$ cat config.mk
export PLATFORM = ihp-sg13g2
export DESIGN_NAME = serial_adder_ctrl
export DESIGN_NICKNAME = d
export VERILOG_FILES = /design/src/rtl/serial_adder_ctrl.sv
export SDC_FILE = /design/constraint.sdc
export NUM_CORES = 1
export LEC_CHECK = 0
export BUFFER_PORTS_ARGS = -buffer_cell sg13g2_buf_4
export CAP_MARGIN = 40
export CORE_MARGIN = 20
export CORE_UTILIZATION = 49
export CTS_CLUSTER_DIAMETER = 50
export DETAILED_ROUTE_END_ITERATION = 16
export PLACE_DENSITY_LB_ADDON = 0.15
export RECOVER_POWER = 25
export SYNTH_ARGS = -nofsm -noshare
export SYNTH_HDL_FRONTEND = slang
export SYNTH_SLANG_ARGS = --single-unit
$ cat constraint.sdc
create_clock -name clk -period 0.9 [get_ports clk]
set_input_delay 0.045 -clock clk [delete_from_list [all_inputs] [get_ports clk]]
set_output_delay 0.045 -clock clk [all_outputs]
set_load 0.005 [all_outputs]
$ cat src/rtl/serial_adder_ctrl.sv
// Bit-serial adder: one full-adder slice walks LSB-first across WIDTH bits, with a valid/ready request and result handshake.
// Define SERIAL_ADDER_CTRL_OVF_EN to add the signed-overflow output ovf.
module serial_adder_ctrl #(
    parameter int  WIDTH = 8,
    localparam int CNT_W = $clog2(WIDTH)
) (
    input  logic             clk,
    input  logic             rst_n,
    input  logic             in_valid,
    output logic             in_ready,
    input  logic [WIDTH-1:0] a,
    input  logic [WIDTH-1:0] b,
    input  logic             cin,
    input  logic             flush,
    output logic             out_valid,
    input  logic             out_ready,
    output logic [WIDTH-1:0] sum,
    output logic             cout,
    output logic             busy
`ifdef SERIAL_ADDER_CTRL_OVF_EN
    ,
    output logic             ovf
`endif
);

    typedef enum logic [1:0] {
        S_IDLE = 2'd0,
        S_RUN  = 2'd1,
        S_DONE = 2'd2
    } state_e;

    localparam logic [CNT_W-1:0] CNT_LAST = CNT_W'(WIDTH - 1);

    state_e             state_q, state_d;
    logic [WIDTH-1:0]   a_sh_q, a_sh_d;
    logic [WIDTH-1:0]   b_sh_q, b_sh_d;
    logic [WIDTH-1:0]   sum_q, sum_d;
    logic [CNT_W-1:0]   cnt_q, cnt_d;
    logic               carry_q, carry_d;
    logic               cout_q, cout_d;
    logic               out_valid_q, out_valid_d;
    logic               s_bit, c_bit;
`ifdef SERIAL_ADDER_CTRL_OVF_EN
    logic               ovf_q, ovf_d;
`endif

    assign s_bit = a_sh_q[0] ^ b_sh_q[0] ^ carry_q;
    assign c_bit = (a_sh_q[0] & b_sh_q[0]) | (a_sh_q[0] & carry_q) | (b_sh_q[0] & carry_q);

    // Next-state and datapath update; everything holds unless a branch changes it.
    always_comb begin
        state_d     = state_q;
        a_sh_d      = a_sh_q;
        b_sh_d      = b_sh_q;
        sum_d       = sum_q;
        cnt_d       = cnt_q;
        carry_d     = carry_q;
        cout_d      = cout_q;
        out_valid_d = out_valid_q;
`ifdef SERIAL_ADDER_CTRL_OVF_EN
        ovf_d       = ovf_q;
`endif
        case (state_q)
            S_IDLE: begin
                if (in_valid) begin
                    state_d = S_RUN;
                    a_sh_d  = a;
                    b_sh_d  = b;
                    carry_d = cin;
                    sum_d   = {WIDTH{1'b0}};
                    cnt_d   = {CNT_W{1'b0}};
                end else begin
                    state_d = S_IDLE;
                end
            end
            S_RUN: begin
                if (flush) begin
                    state_d     = S_IDLE;
                    out_valid_d = 1'b0;
                    cnt_d       = {CNT_W{1'b0}};
                    carry_d     = 1'b0;
                end else begin
                    sum_d   = {s_bit, sum_q[WIDTH-1:1]};
                    a_sh_d  = {1'b0, a_sh_q[WIDTH-1:1]};
                    b_sh_d  = {1'b0, b_sh_q[WIDTH-1:1]};
                    carry_d = c_bit;
                    if (cnt_q == CNT_LAST) begin
                        // Counter parks at its last value so it never wraps.
                        state_d     = S_DONE;
                        out_valid_d = 1'b1;
                        cout_d      = c_bit;
`ifdef SERIAL_ADDER_CTRL_OVF_EN
                        ovf_d       = carry_q ^ c_bit;
`endif
                    end else begin
                        cnt_d = cnt_q + {{(CNT_W-1){1'b0}}, 1'b1};
                    end
                end
            end
            S_DONE: begin
                if (flush) begin
                    state_d     = S_IDLE;
                    out_valid_d = 1'b0;
                    cnt_d       = {CNT_W{1'b0}};
                    carry_d     = 1'b0;
                end else if (out_ready) begin
                    state_d     = S_IDLE;
                    out_valid_d = 1'b0;
                end else begin
                    state_d = S_DONE;
                end
            end
            default: begin
                state_d     = S_IDLE;
                out_valid_d = 1'b0;
            end
        endcase
    end

    // State and datapath registers.
    always_ff @(posedge clk or negedge rst_n) begin
        if (!rst_n) begin
            state_q     <= S_IDLE;
            a_sh_q      <= {WIDTH{1'b0}};
            b_sh_q      <= {WIDTH{1'b0}};
            sum_q       <= {WIDTH{1'b0}};
            cnt_q       <= {CNT_W{1'b0}};
            carry_q     <= 1'b0;
            cout_q      <= 1'b0;
            out_valid_q <= 1'b0;
        end else begin
            state_q     <= state_d;
            a_sh_q      <= a_sh_d;
            b_sh_q      <= b_sh_d;
            sum_q       <= sum_d;
            cnt_q       <= cnt_d;
            carry_q     <= carry_d;
            cout_q      <= cout_d;
            out_valid_q <= out_valid_d;
        end
    end

`ifdef SERIAL_ADDER_CTRL_OVF_EN
    // Overflow flag, captured alongside cout.
    always_ff @(posedge clk or negedge rst_n) begin
        if (!rst_n) begin
            ovf_q <= 1'b0;
        end else begin
            ovf_q <= ovf_d;
        end
    end

    assign ovf = ovf_q;
`endif

    assign in_ready  = (state_q == S_IDLE);
    assign busy      = (state_q != S_IDLE);
    assign out_valid = out_valid_q;
    assign sum       = sum_q;
    assign cout      = cout_q;

endmodule

==> results of run 1 <==
[state kept, by name, summed over array words and instances (netlist names)]
signal / flops
cout: 1
out_valid: 1
carry_q: 1
a_sh_q: 8
cnt_q: 3
state_q: 2
b_sh_q: 8
sum: 8
[layout make-up]
| cell class | instances | area [µm²] | area share [%] |
|---|---|---|---|
| multi-input combinational | 87 | 1070 | 29.1 |
| timing repair buffer | 64 | 800 | 21.8 |
| clock buffer | 15 | 174 | 4.75 |
| sequential | 32 | 1570 | 42.9 |
| inverter | 10 | 54.4 | 1.48 |
[report_power, final]
part	total [W]	internal (W)	switching (W)
Sequential	0.00254	0.00240	0.000145
Clock	0.000800	0.000440	0.000360
Combinational	0.000792	0.000505	0.000287
Total	0.00414	0.00335	0.000791
[per-stage QoR]
stage                     utilization, %  total power (W)  TNS [ns]  setup WS, ns
after detailed placement            62.3          0.00331    -0.223       -0.0291
final                               68.2          0.00414    -0.125       -0.0162
after floorplan                        -          0.00307         0        0.0164
after CTS                           67.1          0.00414   -0.0690       -0.0140
after global placement              62.3          0.00328         0       0.00839
after global routing                68.2          0.00433     -1.31       -0.0669
[layout by cell type (no fill, tap or decap), types with 6 or more instances in the layout]
cell type,instances
buf_4,40
dfrbpq_1,30
mux2_1,29
buf_1,22
nand2_1,11
inv_1,10
o21ai_1,10
a22oi_1,9
nor2_1,7
buf_2,7
nand2b_1,6
[what timing repair did]
item,in CTS,in global routing
endpoints found under the hold margin,3,1
hold buffers,3,1
endpoints found under the setup margin,18,30
resized for setup,2,9
pin swaps,2,9
setup buffers,4,1
[tightest hold or removal path: cells and delay by family]
kind	cells	cell delay, ns
compound gates	1	0.06
buf+inv	1	0.07
simple gates	1	0.08
[logic make-up after synthesis]
| logic type | synth area share (%) |
|---|---|
| AOI/OAI and AO/OA | 8.74 |
| xor gates and xnor gates | 1.05 |
| buffers and inverters | 5.81 |
| DFF | 56.4 |
| muxes | 18.9 |
| and+or+nand+nor | 9.01 |
[layer usage]
layer	track usage, %	wire length [µm]
Metal2	14.9	2790
Metal4	0	83
Metal3	7.93	2010
Metal5	0	0
[worst paths after layout]
check	from	end	depth (start not counted)
setup / recovery	state_q[0]$_DFFE_PN0P_	carry_q$_DFFE_PN0P_	7
hold / removal	in_valid	a_sh_q[7]$_DFFE_PN0P_	3
setup reg to reg	state_q[0]$_DFFE_PN0P_	carry_q$_DFFE_PN0P_	7
hold reg to reg	a_sh_q[7]$_DFFE_PN0P_	a_sh_q[7]$_DFFE_PN0P_	2
max in group asynchronous	rst_n	cout$_DFFE_PN0P_	4
min in group asynchronous	rst_n	sum[2]$_DFFE_PN0P_	2
==> metrics.yaml, run 1 <==
timing:
  drv_slew: 0
  drv_fanout: 0
  worst_slack_ns: -0.0162
  period_share_pct: 102
  finalHoldViolCount: 0
  fin_skew_ns: 0.00463
  layout_min_cycle_time_ns: 0.916
  timing.hold.ws_ns: 0.0701
  rsz0062_at_grt: "true"
  slew_headroom_pct: 91.0
  tightest_slew_ns: 0.226
  finalSetupViolCount: 20
  clock.fmax_mhz: 1090
setup_path:
  required_ns: 1.00
  arrival_ns: 1.02
  crit_path_end_kind: "register"
  cp_num_buf_inv: 3
  start_kind: "register"
  cpMostUsedCell: "buf_1"
  cp_top_family: "buffers and inverters"
  slowest_delay_ns: 0.20
  crit_fanout: 6
  path_cells: "buf_1 > nand2b_1 > a22oi_1 > buf_2 > buf_1 > nor2_1 > a21oi_1"
  r2r_slack_ns: -0.02
  critical-path-slowest-cell: "dfrbpq_2"
  path_class: "register to register"
run_status:
  outcome: "finished, violations left"
  violations: "negative setup slack"
final_layout:
  drive_above_1_share_pct: 27.4
  area_growth_pct: 32.0
  nets: 226
  instances_no_fill: 208
  fillers: 237
  final_area_mm2: 0.00367
  num_antenna_cells: 0
floorplanning:
  die_height_um: 115
  dieArea_mm2: 0.0133
  ios: 34
  nWellTaps: 0
  fp.dieW_um: 115
  coreArea_mm2: 0.00538
  initial_core_util_pct: 51.7
  rows: 19
clock_network:
  clk_latency_ns: 0.22
  cts_sinks: 32
  clockBufferDepth: 2
  cts_tree: "built"
  clk_pin_slew_worst_paths_ns: 0.04
  h-tree-depth: 3
  cts_root_buffer: "buf_4"
  numCtsBuffers: 9
logic_synthesis:
  ys.flop_type: "dfrbpq_1"
  netlist_area_mm2: 0.00278
  yosys_warnings: 1
  yosysMostFrequentCell: "dfrbpq_1"
  synthTopCellsByArea: "dfrbpq_1, mux2_1, a22oi_1"
  yosys.cell_types.count: 19
  netlist_instances: 134
  yosysTopAreaCellShare_pct: 56.4
  ys_ff_latch: 32
  synthTopCellsByCount: "dfrbpq_1, mux2_1, nand2_1"
  synth_largest_area_cell: "dfrbpq_1"
  syn_avg_cell_area_um2: 20.7
  syn_nets: 156
  yosysSeqAreaShare_pct: 56.4
placed_design:
  dp_cells: 184
  place.gp.congestion: 0.498
  dpl.hpwl_um: 3700
  dpl_cell_area_mm2: 0.00335
  port_buffers: 33
detailed_routing:
  drc: 0
  postRouteAntennaNets: 0
  drt_iter0_drc: 70
  wl_um: 4880
  avgRoutedWirePerCell_um: 23.5
  viasPerCell: 5.70
  drt-pass1-iter-count: 4
  vias: 1185
power:
  p_leak_nw: 137
  ir_worst_vdd_v: 0.0139
  p_per_area_mw_per_mm2: 1130
global_route:
  grt_max_degree: 9
  grt_pass1_wl_um: 7960
  grt-ovfl-total: 0
  grt_pass1_vias: 1241
  grt_antenna_before_repair: 0
  grtUsageTotal_pct: 5.48
flow_run:
  drv_cap: 0
worst_hold_path:
  hp-class: "input port to register"
Note: power is estimated with default switching activity, not from simulation.
==> run 2: changes to the inputs <==
--- a/config.mk
+++ b/config.mk
@@ -7,10 +7,12 @@
 export LEC_CHECK = 0
 export BUFFER_PORTS_ARGS = -buffer_cell sg13g2_buf_4
 export CAP_MARGIN = 40
+export CORE_ASPECT_RATIO = 1.25
 export CORE_MARGIN = 20
 export CORE_UTILIZATION = 49
 export CTS_CLUSTER_DIAMETER = 50
 export DETAILED_ROUTE_END_ITERATION = 16
+export GPL_ROUTABILITY_DRIVEN = 0
 export PLACE_DENSITY_LB_ADDON = 0.15
 export RECOVER_POWER = 25
 export SYNTH_ARGS = -nofsm -noshare
==> constraint.sdc (replaced) <==
create_clock -name clk -period 0.9 [get_ports clk]
set_input_delay 0.09 -clock clk [delete_from_list [all_inputs] [get_ports clk]]
set_output_delay 0.09 -clock clk [all_outputs]
set_load 0.005 [all_outputs]
==> run 2 against run 1 <==
  * The flow still finishes with violations (negative setup slack)
  * Global-route usage up 0.25 points
  * Wire length grew 2.2%
  * Non-clock buffer count down 2
  * Critical path depth shrank 2
  * Core utilization up 0.88 points
==> metrics.yaml, run 2 (synthesis results as in run 1) <==
floorplanning:
  die_height_um: 124  # +7.7%
  ios: 34  # unchanged
  coreArea_mm2: 0.00530  # -1.5%
  initial_core_util_pct: 52.4  # +0.80 points
  rows: 21  # +2
  dieArea_mm2: 0.0133  # +0.28%
  nWellTaps: 0  # unchanged
  fp.dieW_um: 107  # -6.9%
run_status:
  violations: "negative setup slack"
  outcome: "finished, violations left"
setup_path:
  crit_path_end_kind: "register"
  start_kind: "register"
  reg2regPathDepth: 5  # -2
  arrival_ns: 1.02  # about the same
  required_ns: 1.01  # about the same
  path_class: "register to register"
  crit_fanout: 8  # +2
clock_network:
  cts_tree: "built"
  cts_sinks: 32  # unchanged
  clockBufferDepth: 2  # unchanged
  h-tree-depth: 3  # unchanged
  hold_buffers: 0  # -3
  clk_latency_ns: 0.22  # about the same
  cts_root_buffer: "buf_4"
  numCtsBuffers: 9  # unchanged
  clk_pin_slew_worst_paths_ns: 0.04  # about the same
power:
  pwr-share-clk_pct: 19.1  # -0.2 points
  switching_share_pct: 18.9  # -0.21 points
  p_leak_nw: 131  # -4.6%
  finalPower_w: 0.00417  # +0.74%
  p_comb_share_pct: 19.7  # +0.5 points
  p_per_area_mw_per_mm2: 1140  # +0.99%
  ir_worst_vdd_v: 0.0108  # -23%
  p_seq_share_pct: 61.2  # -0.3 points
  power.switching_w: 0.000788  # -0.34%
  p_int_w: 0.00338  # +1.0%
timing:
  timing.hold.ws_ns: 0.0207  # -0.0494 ns
  worst_slack_ns: -0.00939  # +0.00683 ns
  drv_fanout: 0  # unchanged
  layout_min_cycle_time_ns: 0.909  # -0.00683 ns
  tightest_slew_ns: 0.222  # -0.00415 ns
  finalHoldViolCount: 0  # unchanged
  clock.fmax_mhz: 1100  # +0.75%
  slew_headroom_pct: 91.2  # +0.17 points
  fin_skew_ns: 0.00245  # -0.00217 ns
  period_share_pct: 101  # -0.76 points
  drv_slew: 0  # unchanged
  finalSetupViolCount: 3  # -85%
  rsz0062_at_grt: "true"
  tns_ns: -0.0203  # +0.105 ns
detailed_routing:
  postRouteAntennaNets: 0  # unchanged
  viasPerCell: 5.54  # -2.7%
  avgRoutedWirePerCell_um: 24.1  # +2.7%
  drt_iter0_drc: 62  # -11%
  drc: 0  # unchanged
  drt-pass1-iter-count: 4  # unchanged
  wl_um: 4990  # +2.2%
  vias: 1147  # -3.2%
global_route:
  grt_max_degree: 9  # unchanged
  grt-ovfl-total: 0  # unchanged
  grt_pass1_wl_um: 7830  # -1.6%
  grt_pass1_vias: 1252  # +0.89%
  grt_antenna_before_repair: 0  # unchanged
  grtUsageTotal_pct: 5.73  # +0.25 points
placed_design:
  dpl.hpwl_um: 3930  # +6.4%
  dpl_cell_area_mm2: 0.00341  # +1.8%
  port_buffers: 33  # unchanged
final_layout:
  final_common_cell: "buf_4"
  num_antenna_cells: 0  # unchanged
  final_util_pct: 69.1  # +0.88 points
  drive_above_1_share_pct: 28.5  # +1.1 points
  final_area_mm2: 0.00366  # -0.25%
  layout_common_cells: "buf_4, dfrbpq_1, mux2_1"
  area_growth_pct: 31.7
  nets: 224  # -0.88%
flow_run:
  drv_cap: 0  # unchanged
worst_hold_path:
  whs_path_depth: 2  # -1
  hp-class: "input port to register"
==> run 2: path summary, 6_finish.rpt <==
check / from / slack (ns) / end
max in group asynchronous: rst_n / 0.46 / state_q[0]$_DFFE_PN0P_
hold reg to reg: a_sh_q[7]$_DFFE_PN0P_ / 0.30 / a_sh_q[7]$_DFFE_PN0P_
min in group asynchronous: rst_n / 0.15 / sum[5]$_DFFE_PN0P_
hold / removal: flush / 0.02 / state_q[1]$_DFFE_PN0P_
setup / recovery: state_q[0]$_DFFE_PN0P_ / -0.009 / a_sh_q[6]$_DFFE_PN0P_
setup reg to reg: state_q[0]$_DFFE_PN0P_ / -0.009 / a_sh_q[6]$_DFFE_PN0P_
==> run 2: layout make-up <==
| cell class | instances | area (µm²) |
|---|---|---|
| Inverter | 10 | 54.4 |
| Timing Repair Buffer | 62 | 789 |
| Sequential cell | 32 | 1570 |
| Multi-Input combinational cell | 87 | 1060 |
| Fill cell | 245 | 1640 |
| Clock buffer | 16 | 181 |
==> run 2: per-stage QoR <==
stage | setup slack (ns) | instances
after floorplan | 0.0164 | 134
after global placement | 0.0338 | 186
after detailed placement | -0.0150 | 186
after CTS | 0.000992 | 202
after global routing | -0.0334 | 207
final | -0.00939 | 207
==> run 2: power groups by stage <==
| stage | logic (W) | clock network (W) | registers, W |
|---|---|---|---|
| floorplan | 0.000543 | 0 | 0.00253 |
| global placement | 0.000774 | 0 | 0.00256 |
| detailed placement | 0.000793 | 0 | 0.00258 |
| CTS | 0.000809 | 0.000813 | 0.00256 |
| global route | 0.000895 | 0.000880 | 0.00258 |
| finish | 0.000819 | 0.000796 | 0.00255 |
==> run 2: repair_timing <==
action                     in CTS  in global routing
gates resized for setup         3                  4
setup endpoints to repair      16                 30
pin swaps                       0                  7
setup buffers                   0                  5
==> run 2: critical path, cell delays in order (launching register included) <==
cell	delay [ns]
dfrbpq_2	0.20
nor2b_2	0.10
a22oi_1	0.11
buf_2	0.14
buf_8	0.09
mux2_1	0.15
==> run 2: layer usage <==
layer   share of wire, %  GRT usage, %  wire, µm  vias to the layer above
Metal1                 -             -         -                      631
Metal2                58          15.4      2910                      500
Metal3                40          8.21      1970                       16
Metal5                 0             0         0                        -
Metal4               2.1             0       105                        0
==> run 3: changes to the inputs <==
--- a/config.mk
+++ b/config.mk
@@ -5,16 +5,17 @@
 export SDC_FILE = /design/constraint.sdc
 export NUM_CORES = 1
 export LEC_CHECK = 0
-export BUFFER_PORTS_ARGS = -buffer_cell sg13g2_buf_4
 export CAP_MARGIN = 40
 export CORE_ASPECT_RATIO = 1.25
 export CORE_MARGIN = 20
-export CORE_UTILIZATION = 49
+export CORE_UTILIZATION = 55
 export CTS_CLUSTER_DIAMETER = 50
 export DETAILED_ROUTE_END_ITERATION = 16
+export DONT_BUFFER_PORTS = 1
 export GPL_ROUTABILITY_DRIVEN = 0
 export PLACE_DENSITY_LB_ADDON = 0.15
 export RECOVER_POWER = 25
+export SETUP_SLACK_MARGIN = 0.02
 export SYNTH_ARGS = -nofsm -noshare
 export SYNTH_HDL_FRONTEND = slang
 export SYNTH_SLANG_ARGS = --single-unit
==> constraint.sdc (replaced) <==
create_clock -name clk -period 0.9 [get_ports clk]
set_input_delay 0.09 -clock clk [delete_from_list [all_inputs] [get_ports clk]]
set_output_delay 0.09 -clock clk [all_outputs]
set_load 0.05 [all_outputs]
==> run 3 against run 2 <==
  * The run ends with max-fanout violations, negative setup slack unresolved
  * Sequential power about the same
  * Clock power down 2.8%
  * Largest cell class unchanged
  * Worst hold slack better by 0.00056 ns
  * Highest routed layer unchanged
==> metrics.yaml, run 3 (synthesis results as in run 1) <==
timing:
  clock.fmax_mhz: 1100  # +0.43%
  layout_min_cycle_time_ns: 0.905  # -0.00392 ns
  finalHoldViolCount: 0  # unchanged
  rsz0062_at_grt: "true"
  drv_fanout: 1  # +1
  period_share_pct: 101  # -0.44 points
  tightest_slew_ns: 0.441  # +0.219 ns
  slew_headroom_pct: 82.4  # -8.7 points
  fin_skew_ns: 0.00401  # +0.00156 ns
  drv_slew: 0  # unchanged
  finalSetupViolCount: 3  # unchanged
  worst_slack_ns: -0.00547  # +0.00392 ns
  tns_ns: -0.0120  # +0.00835 ns
setup_path:
  crit_fanout: 8  # unchanged
  r2r-start: "state_q[0]$_DFFE_PN0P_"
  reg2regPathDepth: 5  # unchanged
  endpoint: "a_sh_q[1]$_DFFE_PN0P_"
  crit_path_end_kind: "register"
  start_kind: "register"
  r2r_slack_ns: -0.005  # about the same
  crit_start: "state_q[0]$_DFFE_PN0P_"
  reg2reg_to: "a_sh_q[1]$_DFFE_PN0P_"
  arrival_ns: 1.00  # -0.02 ns
  path_class: "register to register"
  required_ns: 1.00  # about the same
run_status:
  outcome: "finished, violations left"
  violations: "max-fanout violations, negative setup slack"
final_layout:
  drive_above_1_share_pct: 19.3  # -9.2 points
  instances_no_fill: 181  # -13%
  area_growth_pct: 16.7
  num_antenna_cells: 0  # unchanged
  nets: 199  # -11%
  fillers: 228  # -6.9%
  final_common_cell: "dfrbpq_1"
  layout_common_cells: "dfrbpq_1, mux2_1, buf_1"
detailed_routing:
  vias: 1090  # -5.0%
  drt-pass1-iter-count: 4  # unchanged
  viasPerCell: 6.02  # +8.7%
  wl_um: 4900  # -1.8%
  drc: 0  # unchanged
  drt_iter0_drc: 52  # -16%
  avgRoutedWirePerCell_um: 27.1  # +12%
  postRouteAntennaNets: 0  # unchanged
clock_network:
  h-tree-depth: 3  # unchanged
  clk_latency_ns: 0.21  # about the same
  cts_tree: "built"
  clk_pin_slew_worst_paths_ns: 0.04  # about the same
  numCtsBuffers: 9  # unchanged
  clockBufferDepth: 2  # unchanged
  cts_sinks: 32  # unchanged
  cts_root_buffer: "buf_4"
power:
  ir_worst_vdd_v: 0.00790  # -27%
  p_int_w: 0.00327  # -3.1%
  pwr-share-clk_pct: 18.8  # -0.3 points
  p_leak_nw: 117  # -11%
  power.switching_w: 0.000847  # +7.5%
  p_comb_share_pct: 19.3  # -0.4 points
  switching_share_pct: 20.6  # +1.6 points
  p_per_area_mw_per_mm2: 1270  # +12%
  p_seq_share_pct: 61.9  # +0.7 points
placed_design:
  dp_cells: 154  # -17%
  dpl.hpwl_um: 3470  # -12%
  port_buffers: 0  # -100%
  pre_cts_ws_ns: -0.0446  # -0.0296 ns
floorplanning:
  die_height_um: 119  # -3.8%
  fp.dieW_um: 104  # -3.5%
  dieArea_mm2: 0.0124  # -7.2%
  rows: 20  # -4.8%
  initial_core_util_pct: 58.0  # +5.5 points
  coreArea_mm2: 0.00479  # -9.6%
  ios: 34  # unchanged
  nWellTaps: 0  # unchanged
worst_hold_path:
  hp-class: "input port to register"
global_route:
  grt-ovfl-total: 0  # unchanged
  grt_pass1_wl_um: 7540  # -3.8%
  grt_pass1_vias: 1167  # -6.8%
  grt_max_degree: 33  # +24
  grt_antenna_before_repair: 0  # unchanged
  grtUsageTotal_pct: 5.78  # +0.045 points
flow_run:
  drv_cap: 0  # unchanged
[run 3: cell types whose count changed in the layout (fill, tap and decap cells not counted), sizes merged]
cell / previous run / this run
buf: 78 / 49
dlygate4sd3: 0 / 3
[run 3: stage by stage]
step	util (%)	instance area, µm²	hold WS, ns	power [W]
6_report	67.7	3240	0.0213	0.00412
5_1_grt	67.7	3240	0.0312	0.00429
4_1_cts	66.1	3160	-0.0266	0.00410
3_5_place_dp	60.3	2890	0.153	0.00329
3_3_place_gp	60.3	2890	0.149	0.00326
2_1_floorplan	-	2790	0.146	0.00315
[run 3: metal layers]
metal	routed length [µm]	GRT usage, %
Metal4	104	0
Metal2	2870	16.4
Metal5	0	0
Metal3	1930	7.96
[run 3: worst min path at each step]
| stage | startpoint | endpoint | slack [ns] | cells after the start |
|---|---|---|---|---|
| after floorplan | flush | state_q[1]$_DFFE_PN0P_ | 0.15 | 1 |
| after global placement | flush | state_q[1]$_DFFE_PN0P_ | 0.15 | 1 |
| after detailed placement | flush | state_q[1]$_DFFE_PN0P_ | 0.15 | 1 |
| after CTS | rst_n | sum[3]$_DFFE_PN0P_ | -0.03 | 0 |
| after global routing | in_valid | state_q[0]$_DFFE_PN0P_ | 0.03 | 2 |
| final | in_valid | state_q[0]$_DFFE_PN0P_ | 0.02 | 2 |
[run 3: cell type report]
cell class	instances	area (µm²)	share of cell area, %
multi-input combinational	87	1070	33.0
inverter	10	54.4	1.68
sequential	32	1570	48.5
clock buffer	15	174	5.38
timing repair buffer	37	372	11.5
[run 3: timing repair]
action                                  4_1_cts  5_1_grt
setup buffers                                 4        4
gates resized for setup                       6       10
pin swaps                                     1        4
endpoints found under the hold margin        35       32
cloned                                        0        0
hold buffers                                  3        1
endpoints found under the setup margin       22       32
[run 3: critical path, stage by stage (launching register included)]
cell and delay [ns]:
dfrbpq_2 0.20, nor2b_2 0.09, a22oi_1 0.13, buf_1 0.12, buf_8 0.09, mux2_1 0.16
[run 3: power groups by stage]
stage | Combinational [W] | Clock, W | Sequential [W]
after floorplan | 0.000557 | 0 | 0.00259
after global placement | 0.000694 | 0 | 0.00257
after detailed placement | 0.000715 | 0 | 0.00257
after CTS | 0.000750 | 0.000790 | 0.00256
after global routing | 0.000865 | 0.000844 | 0.00258
final | 0.000797 | 0.000774 | 0.00255
